--- src/rtl/xalu_seq.sv ---
// xalu_seq: sequenced signed ALU with ADD/SUB (single cycle), MUL (shift-add)
// and optional DIV (restoring), both iterative over W cycles on magnitudes.
// Optional feature macro: ALU_DIV_EN -- when defined, the divider datapath is
// built; when undefined, opcode 3 is reported as illegal.
//
// state | meaning
// ------+---------------------------------------------------------------
// IDLE  | out of reset, nothing computed yet, accepts a start
// RUN   | operation in progress, cnt counts remaining iterations
// FIN   | results/flags valid and held, accepts a back-to-back start
module xalu_seq #(
   parameter int W = 8
) (
   input  logic         clk,
   input  logic         rst,
   input  logic         alu_sel,
   input  logic         wr_enable,
   input  logic [W-1:0] first_nr,
   input  logic [W-1:0] second_nr,
   input  logic [3:0]   operation,
   output logic [W-1:0] result_lo,
   output logic [W-1:0] result_hi,
   output logic         busy,
   output logic         alu_done,
   output logic         ovf,
   output logic         err
);

   localparam logic [1:0] S_IDLE = 2'd0;
   localparam logic [1:0] S_RUN  = 2'd1;
   localparam logic [1:0] S_FIN  = 2'd2;

   localparam logic [3:0] OP_ADD = 4'd0;
   localparam logic [3:0] OP_SUB = 4'd1;
   localparam logic [3:0] OP_MUL = 4'd2;
`ifdef ALU_DIV_EN
   localparam logic [3:0] OP_DIV = 4'd3;
`endif

   localparam int CW = $clog2(W + 1);
   localparam logic [CW-1:0] CNT_ITER = CW'(W);

   logic [1:0]     state;
   logic [3:0]     op_q;
   logic [W-1:0]   a_q;
   logic [W-1:0]   b_q;
   logic [W-1:0]   mag_b;
   // MUL: {partial product high, multiplier shifting out}
   // DIV: {partial remainder, dividend shifting out / quotient shifting in}
   logic [2*W-1:0] prod;
   logic [CW-1:0]  cnt;

   logic           start;
   logic           iter_in;
   logic [W:0]     add_sum;
   logic [2*W-1:0] prod_nx;
   logic [2*W-1:0] mul_p;
   logic [W-1:0]   sum_ab;
   logic [W-1:0]   dif_ab;
   logic [W-1:0]   fin_lo;
   logic [W-1:0]   fin_hi;
   logic           fin_ovf;
   logic           fin_err;
`ifdef ALU_DIV_EN
   logic [W:0]     sub_shift;
   logic [W:0]     sub_diff;
   logic [W-1:0]   quo;
   logic [W-1:0]   rem;
`endif

   function automatic logic [W-1:0] mag_of(input logic [W-1:0] x);
      mag_of = x[W-1] ? ('0 - x) : x;
   endfunction

   assign start = alu_sel & wr_enable & (state != S_RUN);

   // Decide whether the incoming request needs the iterative datapath; a zero
   // divisor skips the iterations and is resolved in the single finish cycle.
   always_comb begin
      iter_in = (operation == OP_MUL);
`ifdef ALU_DIV_EN
      if ((operation == OP_DIV) && (second_nr != '0))
         iter_in = 1'b1;
`endif
   end

   // One iteration step of shift-add multiply or restoring divide.
   always_comb begin
      add_sum = {1'b0, prod[2*W-1:W]} + (prod[0] ? {1'b0, mag_b} : '0);
      prod_nx = {add_sum, prod[W-1:1]};
`ifdef ALU_DIV_EN
      sub_shift = {prod[2*W-1:W], prod[W-1]};
      sub_diff  = sub_shift - {1'b0, mag_b};
      if (op_q != OP_MUL) begin
         if (sub_diff[W])
            prod_nx = {sub_shift[W-1:0], prod[W-2:0], 1'b0};
         else
            prod_nx = {sub_diff[W-1:0], prod[W-2:0], 1'b1};
      end
`endif
   end

   // Final result and flags, applied on the edge that leaves RUN.
   always_comb begin
      fin_lo  = '0;
      fin_hi  = '0;
      fin_ovf = 1'b0;
      fin_err = 1'b0;
      sum_ab  = a_q + b_q;
      dif_ab  = a_q - b_q;
      mul_p   = (a_q[W-1] ^ b_q[W-1]) ? ('0 - prod) : prod;
`ifdef ALU_DIV_EN
      quo = (a_q[W-1] ^ b_q[W-1]) ? ('0 - prod[W-1:0]) : prod[W-1:0];
      rem = a_q[W-1] ? ('0 - prod[2*W-1:W]) : prod[2*W-1:W];
`endif
      case (op_q)
         OP_ADD: begin
            fin_lo  = sum_ab;
            fin_hi  = {W{sum_ab[W-1]}};
            fin_ovf = (a_q[W-1] == b_q[W-1]) && (sum_ab[W-1] != a_q[W-1]);
         end
         OP_SUB: begin
            fin_lo  = dif_ab;
            fin_hi  = {W{dif_ab[W-1]}};
            fin_ovf = (a_q[W-1] != b_q[W-1]) && (dif_ab[W-1] != a_q[W-1]);
         end
         OP_MUL: begin
            fin_lo = mul_p[W-1:0];
            fin_hi = mul_p[2*W-1:W];
         end
`ifdef ALU_DIV_EN
         OP_DIV: begin
            if (b_q == '0) begin
               fin_err = 1'b1;
               fin_lo  = '1;
               fin_hi  = a_q;
            end else begin
               // most-negative / -1: magnitude quotient 2^(W-1) already reads
               // back as the most-negative pattern, only the flag is extra
               fin_lo  = quo;
               fin_hi  = rem;
               fin_ovf = (a_q == {1'b1, {(W-1){1'b0}}}) && (b_q == '1);
            end
         end
`endif
         default: begin
            fin_err = 1'b1;
         end
      endcase
   end

   // Sequencer: accept starts in IDLE/FIN, iterate in RUN, hold results in FIN.
   always_ff @(posedge clk or negedge rst) begin
      if (!rst) begin
         state     <= S_IDLE;
         op_q      <= '0;
         a_q       <= '0;
         b_q       <= '0;
         mag_b     <= '0;
         prod      <= '0;
         cnt       <= '0;
         result_lo <= '0;
         result_hi <= '0;
         busy      <= 1'b0;
         alu_done  <= 1'b0;
         ovf       <= 1'b0;
         err       <= 1'b0;
      end else begin
         case (state)
            S_IDLE, S_FIN: begin
               if (start) begin
                  state    <= S_RUN;
                  op_q     <= operation;
                  a_q      <= first_nr;
                  b_q      <= second_nr;
                  mag_b    <= mag_of(second_nr);
                  prod     <= {{W{1'b0}}, mag_of(first_nr)};
                  cnt      <= iter_in ? CNT_ITER : '0;
                  busy     <= 1'b1;
                  alu_done <= 1'b0;
                  ovf      <= 1'b0;
                  err      <= 1'b0;
               end
            end
            S_RUN: begin
               if (cnt != '0) begin
                  prod <= prod_nx;
                  cnt  <= cnt - 1'b1;
               end else begin
                  state     <= S_FIN;
                  result_lo <= fin_lo;
                  result_hi <= fin_hi;
                  ovf       <= fin_ovf;
                  err       <= fin_err;
                  busy      <= 1'b0;
                  alu_done  <= 1'b1;
               end
            end
            default: begin
               state <= S_IDLE;
            end
         endcase
      end
   end

endmodule

--- config.mk ---
export PLATFORM = ihp-sg13g2
export DESIGN_NAME = xalu_seq
export DESIGN_NICKNAME = d
export VERILOG_FILES = /design/src/rtl/xalu_seq.sv
export SDC_FILE = /design/constraint.sdc
export NUM_CORES = 1
export LEC_CHECK = 0
export BUFFER_PORTS_ARGS = -buffer_cell sg13g2_buf_2
export CAP_MARGIN = 20
export CORE_MARGIN = 30
export CORE_UTILIZATION = 45
export DETAILED_ROUTE_END_ITERATION = 10
export GPL_TIMING_DRIVEN = 1
export HOLD_SLACK_MARGIN = 0.02
export SYNTH_ARGS = -nofsm -noshare
export SYNTH_HDL_FRONTEND = slang
export SYNTH_SLANG_ARGS = --single-unit
--- constraint.sdc ---
create_clock -name clk -period 2.74 [get_ports clk]
set_clock_uncertainty 0.1 [all_clocks]
set_input_delay 0.137 -clock clk [delete_from_list [all_inputs] [get_ports clk]]
set_output_delay 0.137 -clock clk [all_outputs]
set_load 0.01 [all_outputs]
==> flow_metrics.py <==
metrics = {
    "synthesis": {
        "synth-seq-cells": 69,
        "synth_top_area_share_pct": 42.4,
        "synth_nets": 560,
        "seq_area_frac_synth_pct": 42.4,
        "ys_types": 28,
        "yosys.area.top_type": "dfrbpq_1",
        "yosysWarnings": 1,
        "synthTopCellsByArea": "dfrbpq_1 42%, o21ai_1 6.1%, xnor2_1 6.0%",
        "synth.avg_cell_area_um2": 14.9,
        "syn_area_um2": 7970,
        "synth.most_common_cell": "dfrbpq_1",
        "synthTopCellsByCount": "69 x dfrbpq_1, 61 x nand2_1, 54 x o21ai_1, 35 x buf_1, 34 x nor2_1",
        "ys.flop_type": "dfrbpq_1",
        "synth_cells": 536,
    },
    "timing": {
        "setup_ws_ns": 0.912,
        "grt_setup_unrepaired": "no",
        "fmax_mhz": 547,
        "timing.final.crit_share_pct": 66.7,
        "drv_fanout": 1,
        "setup_viol_count_final": 0,
        "tightest_slew_ns": 0.627,
        "drv_slew": 0,
        "slew-limit-headroom_pct": 75.0,
        "finalSetupTns_ns": 0,
        "min_period_ns": 1.83,
        "finalHoldViolations": 0,
    },
    "power_and_ir_drop": {
        "pwr_density_cell_nw_per_um2": 551,
        "ir_drop_uv": 12400,
        "finalPower_uw": 5010,
        "p_leak_uw": 0.572,
    },
    "worst_setup_path": {
        "cp.required_ns": 2.84,
        "path_common_cell": "a22oi_1",
        "ff2ff_setup_slack_ns": 0.91,
        "critical-path-max-stage-delay_ns": 0.31,
        "worstPathArrival_ns": 1.93,
        "cp-start-kind": "flip-flop",
        "path_cells": "a22oi_1 > nor2_1 > a221oi_1 > nor4_2 > nand4_1 > and2_1 > and4_1 > buf_1 > a22oi_1",
        "path_class": "flip-flop to flip-flop",
        "cp-endpoint": "result_hi[0]$_DFFE_PN0P_",
        "critPathLaunch": "b_q[0]$_DFFE_PN0P_",
        "rr_startpoint": "b_q[0]$_DFFE_PN0P_",
        "worstReg2RegEnd": "result_hi[0]$_DFFE_PN0P_",
        "path_max_fanout": 8,
        "end_kind": "flip-flop",
        "critPathSlowestCell": "nor4_2",
        "reg2regPathDepth": 9,
    },
    "place": {
        "dp_hpwl_um": 12900,
        "gp_congestion": 0.494,
        "place_area_um2": 8260,
        "pre_cts_ws_ns": 0.929,
        "port-buffer-count": 43,
    },
    "floorplan": {
        "coreArea_um2": 17500,
        "rows": 35,
        "die_y_um": 193,
        "die_w_um": 193,
        "die_area_um2": 37300,
        "nWellTaps": 0,
        "start_util_pct": 45.5,
        "io_pins": 44,
    },
    "drt": {
        "vias": 3977,
        "via_per_inst": 6.36,
        "drc_errors": 0,
        "first_pass_iters": 4,
        "wl_per_cell_um": 26.6,
        "drt_iter0_markers": 177,
        "wirelength_um": 16600,
        "antenna_left": 0,
    },
    "cts": {
        "cts_tree": "built",
        "clkSinkCount": 69,
        "cts_root_buf": "buf_4",
        "cts_inserted_buffers": 17,
        "cts_resized": 0,
        "cts.htree.levels": 4,
        "cts-hold-fix-buffers": 24,
        "cts.clk_slew.worst_paths_ns": 0.03,
        "clock_latency_ns": 0.33,
        "clockBufferDepth": 2,
        "cts_setup_buffers": 0,
    },
    "final_layout": {
        "multi_input_area_um2": 4030,
        "fin_nets": 640,
        "drive_gt1_share_pct": 10.1,
        "syn_to_final_growth_pct": 14.2,
        "stdcell_area_um2": 9100,
        "antennaDiodeCount": 0,
        "finalCoreUtilization_pct": 51.9,
        "regArea_um2": 3380,
        "fillers": 1040,
    },
    "min_path": {
        "hold_path.class": "input port to flip-flop",
    },
    "global_route": {
        "grt_pass1_wl_um": 25900,
        "globalRouteTotalUtil_pct": 6.14,
        "grt_pass1_vias": 3949,
        "gr-total-overflow": 0,
        "antenna_found_initial": 0,
        "grt_max_degree": 17,
    },
    "flow_run": {
        "maxCapViolations": 0,
    },
    "outcome": {
        "violations": "max-fanout violations",
        "status": "finished, violations left",
    },
}
[layout make-up]
type | count | share of cell area, %
inverters | 33 | 1.97
multi-input cells | 390 | 44.3
repair buffers | 105 | 11.6
clock buffers | 17 | 4.31
clock inverters | 11 | 0.658
flip-flops and latches | 69 | 37.1
[critical path, delay by kind of cell (launching register included)]
family	cells	cell delay, ns
DFF	1	0.29
and+or+nand+nor	5	0.81
buffers and inverters	1	0.14
AOI/OAI and AO/OA	3	0.35
[kinds of logic after synthesis]
| group | share of synthesized area, % |
|---|---|
| mux | 4.10 |
| buf+inv | 7.01 |
| simple gates | 21.4 |
| compound gates | 15.5 |
| xor+xnor | 9.65 |
| flops | 42.4 |
[how the worst min path moves through the flow]
stage / start / endpoint / slack [ns] / depth (start not counted)
after CTS: wr_enable / busy$_DFFE_PN0P_ / 0.10 / 4
after global placement: a_q[6]$_DFFE_PN0P_ / a_q[6]$_DFFE_PN0P_ / 0.17 / 2
after floorplan: rst / a_q[0]$_DFFE_PN0P_ / 0.13 / 0
after global routing: wr_enable / mag_b[1]$_DFFE_PN0P_ / 0.14 / 4
final: wr_enable / busy$_DFFE_PN0P_ / 0.12 / 4
after detailed placement: a_q[6]$_DFFE_PN0P_ / a_q[6]$_DFFE_PN0P_ / 0.17 / 2
[sequential cells by signal (all words and copies together), names as in the netlist]
name,cells
prod,16
a_q,8
b_q,8
result_hi,8
result_lo,8
mag_b,7
cnt,4
op_q,4
state,2
alu_done,1
busy,1
err,1
ovf,1
[placed cells by master (no fill, tap or decap), types with 6 or more instances in the layout]
master / n
o21ai_1: 54
nor2b_1: 18
xor2_1: 20
nand4_1: 6
nand2b_1: 16
buf_8: 16
and2_1: 8
nand2_1: 61
buf_1: 38
buf_2: 43
dlygate4sd3_1: 24
nor3_1: 9
nor2_1: 34
a21o_1: 10
a21oi_1: 30
inv_1: 44
mux2_1: 18
a22oi_1: 25
dfrbpq_1: 69
nand3_1: 15
nor4_1: 8
or2_1: 6
xnor2_1: 33
[routing by layer]
metal | track usage, % | wire, um | vias to the layer above
Metal1 | - | - | 2034
Metal2 | 15.3 | 8670 | 1858
Metal3 | 9.81 | 7560 | 85
Metal4 | 0.0601 | 380 | 0
Metal5 | 0 | 0 | -
[power breakdown]
group	internal [uW]	total [uW]	switching, uW
Sequential	2000	2290	292
Combinational	876	1970	1100
Clock	452	748	296
[through the flow]
stage	hold WS, ns	cells
finish	0.121	625
global placement	0.174	573
CTS	0.105	625
detailed placement	0.174	573
floorplan	0.133	536
global route	0.138	625
No activity file was read; power rests on OpenSTA's default activity.
